--- config.mk ---
export PLATFORM = asap7
export DESIGN_NAME = strobe_sequencer
export DESIGN_NICKNAME = d
export VERILOG_FILES = /design/src/rtl/strobe_sequencer.sv
export SDC_FILE = /design/constraint.sdc
export NUM_CORES = 1
export LEC_CHECK = 0
export ABC_AREA = 0
export ABC_CLOCK_PERIOD_IN_PS = 1390
export BUFFER_PORTS_ARGS = -buffer_cell BUFx3_ASAP7_75t_R
export CAP_MARGIN = 40
export CORE_ASPECT_RATIO = 0.8
export CORE_MARGIN = 0.75
export CORE_UTILIZATION = 65
export CORNER = WC
export DETAILED_ROUTE_END_ITERATION = 8
export PLACE_DENSITY_LB_ADDON = 0.12
export SYNTH_ARGS = -nofsm -noshare
export SYNTH_HDL_FRONTEND = slang
export SYNTH_SLANG_ARGS = --single-unit
--- constraint.sdc ---
# times in ps, capacitances in fF
create_clock -name clk50m_i -period 1390 [get_ports clk50m_i]
set_input_delay 0 -clock clk50m_i [delete_from_list [all_inputs] [get_ports clk50m_i]]
set_output_delay 0 -clock clk50m_i [all_outputs]
set_load 3 [all_outputs]
--- src/rtl/strobe_sequencer.sv ---
// strobe_sequencer
//   Generates single-cycle enable strobes for the capture register with a
//   programmable period. Supports free-run (start), fixed-length bursts
//   (single) and immediate abort (stop).
// Ports:
//   clk50m_i     - 50 MHz clock, rising edge
//   rst_n_i      - asynchronous active-low reset
//   period_i     - strobe period in cycles (0 treated as 1), latched on accept
//   burst_len_i  - strobes per burst (0 treated as 1), latched on single
//   start_i      - enter free-run
//   single_i     - run one burst
//   stop_i       - abort to IDLE (highest priority)
//   enable_o     - registered one-cycle strobe
//   busy_o       - high in RUN or BURST
//   done_o       - one-cycle pulse on natural burst completion
//   state_o      - IDLE=0, RUN=1, BURST=2
module strobe_sequencer #(
  parameter int CNT_W = 26,
  parameter int LEN_W = 8
) (
  input  logic             clk50m_i,
  input  logic             rst_n_i,
  input  logic [CNT_W-1:0] period_i,
  input  logic [LEN_W-1:0] burst_len_i,
  input  logic             start_i,
  input  logic             single_i,
  input  logic             stop_i,
  output logic             enable_o,
  output logic             busy_o,
  output logic             done_o,
  output logic [1:0]       state_o
);

  localparam logic [1:0] S_IDLE  = 2'd0;
  localparam logic [1:0] S_RUN   = 2'd1;
  localparam logic [1:0] S_BURST = 2'd2;

  localparam logic [CNT_W-1:0] CNT_ONE = CNT_W'(1);
  localparam logic [LEN_W-1:0] LEN_ONE = LEN_W'(1);

  logic [1:0]       state_q, state_d;
  logic [CNT_W-1:0] cnt_q, cnt_d;
  logic [CNT_W-1:0] per_q, per_d;
  logic [LEN_W-1:0] rem_q, rem_d;
  logic             en_q, en_d;
  logic             done_q, done_d;

  logic [CNT_W-1:0] p_eff;
  logic [LEN_W-1:0] l_eff;

  always_comb begin
    p_eff = (period_i == '0) ? CNT_ONE : period_i;
    l_eff = (burst_len_i == '0) ? LEN_ONE : burst_len_i;

    state_d = state_q;
    per_d   = per_q;
    rem_d   = rem_q;
    en_d    = 1'b0;
    done_d  = 1'b0;
    // Saturating down-count on every non-strobe cycle.
    cnt_d   = (cnt_q != '0) ? cnt_q - CNT_ONE : cnt_q;

    case (state_q)
      S_IDLE: begin
        if (stop_i) begin
          // stop wins over start/single in the same cycle
        end else if (start_i) begin
          state_d = S_RUN;
          per_d   = p_eff;
          cnt_d   = p_eff - CNT_ONE;
          en_d    = 1'b1;
        end else if (single_i) begin
          state_d = S_BURST;
          per_d   = p_eff;
          cnt_d   = p_eff - CNT_ONE;
          // The acceptance strobe is the first of the burst.
          rem_d   = l_eff - LEN_ONE;
          en_d    = 1'b1;
        end
      end
      S_RUN: begin
        if (stop_i) begin
          state_d = S_IDLE;
        end else if (cnt_q == '0) begin
          en_d  = 1'b1;
          cnt_d = per_q - CNT_ONE;
        end
      end
      S_BURST: begin
        if (stop_i) begin
          state_d = S_IDLE;
        end else if (en_q && rem_q == '0) begin
          // The strobe just issued was the last one; finish one cycle later.
          state_d = S_IDLE;
          done_d  = 1'b1;
        end else if (cnt_q == '0) begin
          en_d  = 1'b1;
          cnt_d = per_q - CNT_ONE;
          if (rem_q != '0) rem_d = rem_q - LEN_ONE;
        end
      end
      default: state_d = S_IDLE;
    endcase
  end

  always_ff @(posedge clk50m_i or negedge rst_n_i) begin
    if (!rst_n_i) begin
      state_q <= S_IDLE;
      cnt_q   <= '0;
      per_q   <= CNT_ONE;
      rem_q   <= '0;
      en_q    <= 1'b0;
      done_q  <= 1'b0;
    end else begin
      state_q <= state_d;
      cnt_q   <= cnt_d;
      per_q   <= per_d;
      rem_q   <= rem_d;
      en_q    <= en_d;
      done_q  <= done_d;
    end
  end

  assign enable_o = en_q;
  assign done_o   = done_q;
  assign state_o  = state_q;
  assign busy_o   = (state_q == S_RUN) || (state_q == S_BURST);

endmodule

## Word-level counts from Yosys, hierarchy flattened

Index checks and enable logic that the tools add are counted.

| storage, ports and cells | value |
|---|---|
| register bits | 64 |
| input port bits | 39 |
| output and inout bits | 5 |
| word-level logic and storage cells | 77 |

| cells by class | value |
|---|---|
| $add $sub $neg | 5 |
| eq/ne operators | 12 |
| multiplexer cells | 39 |
| bitwise logic cells | 1 |
| reductions and logical operators | 14 |

Operators by type and width:

| operator | count |
|---|---|
| $mux 26 | 11 |
| $pmux 26 s3 | 1 |
| $sub 26x1->26 const B | 3 |
| $mux 8 | 8 |
| $logic_not 26->1 | 2 |
| $reduce_bool 26->1 | 1 |
| $logic_not 8->1 | 2 |
| $ne 2x2->1 const B | 8 |
| $pmux 8 s2 | 1 |
| $sub 8x1->8 const B | 2 |
| $mux 2 | 6 |
| $mux 1 | 10 |
| $reduce_and 8->1 | 1 |
| $reduce_bool 8->1 | 1 |
| $ne 3x3->1 const B | 2 |
| $pmux 2 s3 | 1 |
| $reduce_and 4->1 | 1 |
| $reduce_bool 2->1 | 2 |
| $pmux 1 s3 | 1 |
| $reduce_and 3->1 | 1 |
| $eq 2x1->1 const B | 1 |
| $eq 2x2->1 const B | 1 |
| $logic_not 2->1 | 1 |
| $logic_and 1x1->1 | 1 |
| other kinds (2) | 2 |

## Depth between registers and ports, before layout

Gate-level depths: netlist (run 1).

| depth | value |
|---|---|
| word-level depth | 7 |
| depth in mapped cells | 10 |
| depth with buffers taken out | 7 |

## Least setup slack after synthesis (run 1)

Ideal clock, no wire load.

| timing | value |
|---|---|
| kind | register to register |
| from | register cnt_q[2] |
| to | register cnt_q[22] |
| library setup time | 10.6 ps |
| data arrival time | 577.8 ps |
| required time | 1379.4 ps |
| path slack | 801.7 ps |
| stages on the path, launching flop included | 9 |
| path buffers | 1 |
| clock period less this slack | 588.3 ps |
| path through | DFFASRHQNx1 AND5x1 AND5x1 AND5x1 XNOR2x2 AND2x2 OR3x1 OA211x2 BUFx6f |

| on the way | value |
|---|---|
| cells in the longest elaborated chain, start to end | 6 |
| elaborated cells on any way between the ends | 12 |
| classes of those cells | add/sub (1); mux (9); reduce/logical (2) |

Ends and longest elaborated chain:

| item | line | RTL |
|---|---|---|
| start: declaration | 42 | `logic [CNT_W-1:0] cnt_q, cnt_d;` |
| start signal: assignment | 116 | `cnt_q <= cnt_d;` |
| $sub 26x1->26 / $reduce_bool 26->1 (equally long branches) | 61 | `cnt_d = (cnt_q != '0) ? cnt_q - CNT_ONE : cnt_q;` |
| $mux 26 | 61 |  |
| $mux 26 (on tied branches) | 84, 96, 72 |  |
| $mux 26 (on tied branches) | 92, 67 |  |
| $mux 26 (on tied branches) | 90, 65 |  |
| $pmux 26 s3 * | 63 | `case (state_q)` |
| named net cnt_d[22] | 42 |  |

Mark *: on every way through the listed nets, which the timed path passes. The rest lies on a longest branch.
A chain may end at the register's enable or synchronous reset.

## Worst setup path after layout (run 1)

| timing | value |
|---|---|
| from | register state_q[0] (netlist: state_o[0]) |
| to | register cnt_q[7] |

| on the way | value |
|---|---|
| cells in the longest elaborated chain, start to end | 2 |
| elaborated cells on any way between the ends | 4 |
| classes of those cells | eq/ne (2); mux (1); reduce/logical (1) |

Ends and longest elaborated chain:

| item | line | RTL |
|---|---|---|
| start: declaration | 41 | `logic [1:0] state_q, state_d;` |
| start signal: assignment | 115 | `state_q <= state_d;` |
| $eq 2x2->1 (tied with other cells) | 63 |  |
| $pmux 26 s3 * | 63 |  |
| named net cnt_d[7] | 42 |  |

Marks and branches as above.

==> implementation parameters, run 1 <==
Parameter                              Value

STA
  Unrepaired setup endpoints after global routing    no
  Final hold vios    0
  Time the final worst path needs with I/O delays and setup    687 ps
  Number of setup violations in the final report    0
  Highest achievable clock rate    1460 MHz
  Final-report max-slew violation count    0
  Tcrit/Tclk final    49.4%
  Setup Skew    6.32 ps
  Sum of negative setup slack    0 ps
  Minimum setup slack in the final design    703 ps
  Least-Margin Pin Slew    252 ps
  Tightest slew margin relative to the limit    21.2%

Clocking
  Deepest level of the CTS H-tree    3
  Post-cts resize count    0
  Insertion delay to the later sink of the worst-skew pair    93 ps
  Longest Clk Path Bufs    2
  TritonCTS buffer count    9
  Clock sinks    64
  Reg clk slew, reported paths    36 ps
  Clock tree from TritonCTS    done
  Clock root buffer    BUFx4

Synth
  Count of state elements after synthesis    64
  Area share of the largest cell type after synthesis    32.3%
  Warning count from the yosys run    1
  Distinct cell type count of the synthesized netlist    34
  Syn Inst Count    564
  Synthesized area divided by synthesized cell count    0.133 um2
  Synthesized cell area    75.0 um2
  Library cell with the largest summed area after synthesis    DFFASRHQNx1
  Top post-synthesis cells by area    DFFASRHQNx1 32%, AO21x1 9.4%, XNOR2x2 9.4%
  Portion of the post-synthesis area used by sequential elements    32.3%

Floorplan
  Die span in y    11.1 um
  Number of primary I/O pins    44
  Num rows    35
  Chip width    13.5 um
  Core area    113 um2
  Effective utilization at floorplan    66.2%
  Overall die area    150 um2

Power
  Leakage    889 nW
  Switching share of total power    37.5%
  Clock network fraction of total power    15.2%
  Comb pwr share    45.7%
  Internal power consumption    0.126 mW
  Total power density per cell area    2240 nW/um2
  Power dissipated by switching net loads    0.0758 mW
  VDD IR-drop max    0.000710 V
  Proportion of power drawn by flip-flops and latches    39.2%

Detailed routing
  Post-route antenna net violation count    0
  DR WL M3    872 um
  Wire length reported by the detailed router    1.73 mm
  Iteration-0 DRC Markers    140
  Remaining DRCs    0
  M4 routed wirelength    246 um
  Count of TritonRoute iterations in the first routing pass    4
  Routed length on M2    583 um
  Vias/cell    7.74
  WL per Instance    2.09 um
  Vias after detailed routing    6419

Global routing
  M4 layer usage reported by global route    2.92%
  Most used routing layer    M2
  M3 track utilization from global routing    29.8%
  Remaining global-route overflow    0
  Global router's overall resource usage    14.5%
  Maximum number of pins on one net before global-route repair    40
  M2 usage in global routing    35.5%
  Number of global-route vias before repair    5787
  Global-route wire length before repair    2.78 mm

Finish
  Nets    793
  Final Non-Filler Cells    829
  Ant diodes    0
  Synthesis-to-finish area growth    20.4%
  Commonest non-fill, non-tap cell in the layout    BUFx2
  Final Core Density    79.7%
  Fillers    535
  Fraction of layout cells with a size suffix above 1    38.5%
  Most frequent cells in the layout    99 x BUFx2, 81 x AO21x1, 64 x DFFASRHQNx1, 64 x TIEHIx1, 44 x XNOR2x2

Run
  Maxcap violations    0

Worst setup path
  Critical Path AT    753 ps
  Launching element type of the critical path    flip-flop
  Setup crit start    state_o[0]
  Critical setup path kind    reg2reg
  CP top delay family    simple AND/OR/NAND/NOR gates
  Endpoint required time on the critical path    1455 ps
  Buffer and inverter count on the worst path    1
  CP peak stage delay    159 ps
  Cell-by-cell trace of the critical path    AND2x2 -> AND2x2 -> BUFx2 -> OR2x2 -> AO32x1 -> AO21x1
  Highest fanout seen on the critical path    39
  Critical-path top delay cell    DFFASRHQNx1
  Reg-to-reg critical path startpoint    state_o[0]
  Crit. End Element    flip-flop
  Cell type with the highest occurrence count on the critical path    AND2x2

Outcome
  Outcome    finished, final reports clean

Place
  Final estimated routing congestion in global placement    0.587
  Place WS    722 ps
  Count of input and output buffers    43
  Number of instances in the placed design    716
  Hpwl dp    1.19 mm

Worst hold path
  Hold path start    period_i[3]
  Type of the worst min-delay path    in2reg
==> per-stage QoR <==
step / hold WS (ps) / area, um2 / power [mW]
6_report: 4.04 / 90.3 / 0.202
2_1_floorplan: -42.8 / 77.8 / 0.150
4_1_cts: 0.568 / 90.3 / 0.200
3_3_place_gp: 26.7 / 81.6 / 0.160
5_1_grt: 2.83 / 90.3 / 0.208
3_5_place_dp: 28.5 / 81.6 / 0.162
==> flip-flops by register name, indices dropped and copies added (netlist names) <==
name      flops
cnt_q        26
done_o        1
enable_o      1
per_q        26
rem_q         8
state_o       2
==> cells in the mapped netlist, drive strengths merged <==
cell,n
BUF,26
XNOR2,44
OA22,6
INV,28
AOI21,17
OA221,1
OR5,4
AND5,11
AOI22,1
OA211,10
OR4,10
DFFASRHQN,64
AND2,19
TIEHI,1
AO32,9
AO221,4
OA21,31
NAND3,4
XOR2,9
AND3,39
NOR3,2
AOI211,3
OR2,11
AO22,7
NAND2,26
AO21,81
NOR2,42
OR3,22
OAI21,12
AND4,20
==> cells by family (layout without fill, tap and decap cells) <==
group           Yosys count  in the layout  synth area share, %
compound gates          182            182                 25.5
xor+xnor                 53             53                 11.3
buf+inv                  54            186                 4.45
flops                    64             64                 32.3
other cells               1             64               0.0583
simple gates            210            210                 26.3
==> power by group through the flow <==
stage / sequential (mW) / clock, mW / combinational [mW]
after floorplan: 0.0751 / 0 / 0.0749
after global placement: 0.0792 / 0 / 0.0812
after detailed placement: 0.0796 / 0 / 0.0826
after CTS: 0.0786 / 0.0307 / 0.0908
after global routing: 0.0803 / 0.0319 / 0.0961
final: 0.0792 / 0.0307 / 0.0924
==> worst min-delay path, stage by stage <==
cell and delay [ps]:
BUFx2 19, BUFx3 25, OR3x1 29, AOI21x1 16, OR2x2 34
==> area by class of cell <==
cell class                      count  area, um2  area share (%)
Inverter                           28       1.22            1.36
Sequential cell                    64       24.3            26.9
Tie cell                           64       2.80            3.10
Timing Repair Buffer              142       11.0            12.2
Clock buffer                       10       1.12            1.24
Multi-Input combinational cell    445       47.4            52.5
Clock inverter                      6      0.510           0.565
Tap cell                           70       2.04            2.26
==> path summary, 6_finish.rpt <==
path                            cells past startpoint  slack [ps]       end
worst min register to register                      2         112  rem_q[0]
worst max register to register                      6         703  cnt_q[7]
max in group asynchronous                           4        1284  per_q[0]
worst max-delay path                                6         703  cnt_q[7]
min in group asynchronous                           4           5  per_q[6]
worst min-delay path                                5           4  cnt_q[3]
==> per-layer routing <==
layer	part of all wire [%]	vias to the layer above
M7	0	-
M6	0.23	0
M5	1.6	6
M4	14	45
M3	50	555
M2	34	3448
M1	-	2365
==> repair_timing <==
item,in CTS,in global routing
setup buffers,0,0
hold buffers,96,1
endpoints found under the hold margin,71,1
No activity file was read; power rests on OpenSTA's default activity.
==> run 2, diff against run 1 <==
ABC_CLOCK_PERIOD_IN_PS = 660   (was 1390)
CORE_UTILIZATION = 61   (was 65)
clock period = 660 ps   (was 1390 ps; I/O delays follow)
==> run 2 against run 1 <==
Against the previous run: via count down 1.0%; largest cell class unchanged; flip-flop and latch count unchanged; critical endpoint is now cnt_q[22]; critical path type unchanged; worst hold slack worse by 1.4 ps.
==> implementation parameters, run 2 (same netlist as run 1, synthesis figures left out) <==
Parameter                              Value

Floorplan
  Effective utilization at floorplan    62.4% (was 66.2%)
  Overall die area    159 um2 (was 150 um2)
  Num rows    36 (was 35)
  Core area    120 um2 (was 113 um2)
  Number of primary I/O pins    44 (unchanged)
  Chip width    13.9 um (was 13.5 um)
  Die span in y    11.4 um (was 11.1 um)

Power
  Internal power consumption    0.270 mW (was 0.126 mW)
  Proportion of power drawn by flip-flops and latches    38.4% (was 39.2%)
  VDD IR-drop max    0.00154 V (was 0.000710 V)
  Leakage    923 nW (was 889 nW)
  Total power density per cell area    4650 nW/um2 (was 2240 nW/um2)
  Clock network fraction of total power    15.4% (was 15.2%)
  Power dissipated by switching net loads    0.157 mW (was 0.0758 mW)
  Comb pwr share    46.1% (was 45.7%)
  Switching share of total power    36.7% (was 37.5%)

Finish
  Fraction of layout cells with a size suffix above 1    40.1% (was 38.5%)
  Top flop regs    cnt_q (26), per_q (26), rem_q (8) (unchanged)
  FF/Latch Area    24.3 um2 (unchanged)
  Commonest non-fill, non-tap cell in the layout    BUFx2 (unchanged)
  Fillers    621 (was 535)
  Fin area    92.0 um2 (was 90.3 um2)
  Synthesis-to-finish area growth    22.7% (was 20.4%)
  Area occupied by multi-input gates    47.4 um2 (unchanged)
  Nets    814 (was 793)
  Most frequent cells in the layout    120 x BUFx2, 81 x AO21x1, 64 x DFFASRHQNx1, 64 x TIEHIx1, 44 x XNOR2x2 (was 99 x BUFx2, 81 x AO21x1, 64 x DFFASRHQNx1, 64 x TIEHIx1, 44 x XNOR2x2)
  Ant diodes    0 (unchanged)

Place
  Count of input and output buffers    43 (unchanged)
  Cell area after placement    83.1 um2 (was 81.6 um2)
  Hpwl dp    1.23 mm (was 1.19 mm)
  Final estimated routing congestion in global placement    0.589 (was 0.587)

Worst setup path
  Buffer and inverter count on the worst path    0 (was 1)
  CP peak stage delay    109 ps (was 159 ps)
  Logic depth of the worst path, buffers included    7 (was 6)
  Launching element type of the critical path    flip-flop (unchanged)
  Cell-by-cell trace of the critical path    AND5x1 -> AND5x1 -> AND5x1 -> XNOR2x2 -> AND2x2 -> OR3x1 -> OA211x2 (was AND2x2 -> AND2x2 -> BUFx2 -> OR2x2 -> AO32x1 -> AO21x1)
  Critical setup path kind    reg2reg (unchanged)
  CP top delay family    simple AND/OR/NAND/NOR gates (unchanged)
  Endpoint required time on the critical path    745 ps (was 1455 ps)
  Critical-path top delay cell    DFFASRHQNx1 (unchanged)
  Depth of the worst register-to-register path    7 (was 6)
  Setup crit start    cnt_q[2] (was state_o[0])
  Reg-to-reg critical path startpoint    cnt_q[2] (was state_o[0])
  Cell type with the highest occurrence count on the critical path    AND5x1 (was AND2x2)
  Crit. End Element    flip-flop (unchanged)
  Highest fanout seen on the critical path    8 (was 39)
  Critical Path AT    690 ps (was 753 ps)

Global routing
  Global router's overall resource usage    13.4% (was 14.5%)
  Number of global-route vias before repair    5948 (was 5787)
  Maximum number of pins on one net before global-route repair    44 (was 40)
  Remaining global-route overflow    0 (unchanged)
  Global-route wire length before repair    2.78 mm (unchanged)

Clocking
  Reg clk slew, reported paths    35 ps (was 36 ps)
  Clock tree from TritonCTS    done (unchanged)
  Insertion delay to the later sink of the worst-skew pair    92 ps (was 93 ps)
  Clock sinks    64 (unchanged)
  Clock root buffer    BUFx4 (unchanged)
  Deepest level of the CTS H-tree    3 (unchanged)
  Longest Clk Path Bufs    2 (unchanged)
  TritonCTS buffer count    9 (unchanged)

STA
  Setup Skew    6.25 ps (was 6.32 ps)
  Number of setup violations in the final report    0 (unchanged)
  Final hold vios    0 (unchanged)
  Unrepaired setup endpoints after global routing    no (unchanged)
  Least-Margin Pin Slew    181 ps (was 252 ps)
  Final-report max-slew violation count    0 (unchanged)
  Highest achievable clock rate    1650 MHz (was 1460 MHz)
  Sum of negative setup slack    0 ps (unchanged)
  Tcrit/Tclk final    91.7% (was 49.4%)
  Time the final worst path needs with I/O delays and setup    605 ps (was 687 ps)
  Hold Slack    2.59 ps (was 4.04 ps)
  Tightest slew margin relative to the limit    43.4% (was 21.2%)

Detailed routing
  Remaining DRCs    0 (unchanged)
  Vias/cell    7.46 (was 7.74)
  WL per Instance    2.03 um (was 2.09 um)
  Count of TritonRoute iterations in the first routing pass    4 (unchanged)
  Iteration-0 DRC Markers    149 (was 140)
  Vias after detailed routing    6352 (was 6419)
  Wire length reported by the detailed router    1.73 mm (unchanged)
  Post-route antenna net violation count    0 (unchanged)

Worst hold path
  Hold path start    period_i[0] (was period_i[3])
  Type of the worst min-delay path    in2reg (unchanged)
  Hold Path Depth    5 (unchanged)

Outcome
  Outcome    finished, final reports clean (unchanged)

Run
  Maxcap violations    0 (unchanged)
## run 2: cell count changes in the layout (fill, tap and decap cells not counted), sizes merged
cell	before	now
INV	34	32
BUF	152	175
## run 2: worst paths after layout
check	end	slack, ps
worst max-delay path	cnt_q[22]	55
worst min-delay path	per_q[0]	3
worst max register to register	cnt_q[22]	55
worst min register to register	rem_q[0]	113
max in group asynchronous	per_q[0]	590
min in group asynchronous	per_q[9]	5
## run 2: per-stage QoR
stage	total power [mW]	util, %	worst slack, ps	cells
floorplan	0.315	-	71.7	627
global placement	0.340	69.2	78.0	738
detailed placement	0.343	69.2	65.5	738
CTS	0.424	76.5	60.6	850
global route	0.441	76.6	46.2	852
finish	0.428	76.6	55.0	852
## run 2: cell type report
cell class / instances / share of cell area, %
flip-flops and latches: 64 / 26.4
tie cells: 64 / 3.04
repair buffers: 163 / 13.7
clock buffers: 12 / 1.49
multi-input cells: 445 / 51.5
clock inverters: 4 / 0.348
well taps: 72 / 2.28
inverters: 28 / 1.33
## run 2: power groups by stage
stage                     clock (mW)  sequential (mW)  combinational [mW]
after floorplan                    0            0.158               0.157
after global placement             0            0.165               0.175
after detailed placement           0            0.166               0.177
after CTS                     0.0661            0.164               0.195
after global routing          0.0694            0.167               0.205
final                         0.0661            0.165               0.197
## run 2: worst reg2reg max path, delay by kind of cell (launching register included)
family,cells,stage delay (ps)
XOR/XNOR,1,64
AND/OR/NAND/NOR,5,372
AO/OA/AOI/OAI,1,54
flip-flops,1,109
## run 2: repair_timing
item / CTS / global route
setup buffers: 0 / 0
hold endpoints to repair: 86 / 2
hold buffers: 96 / 2
## run 2: layer usage
| layer | wire (um) | share of wire, % | GRT usage (%) |
|---|---|---|---|
| M2 | 614 | 35 | 32.0 |
| M3 | 868 | 50 | 27.8 |
| M4 | 209 | 12 | 2.82 |
| M5 | 40 | 2.3 | 2.86 |
| M6 | 0 | 0 | 0 |
| M7 | 0 | 0 | 0 |
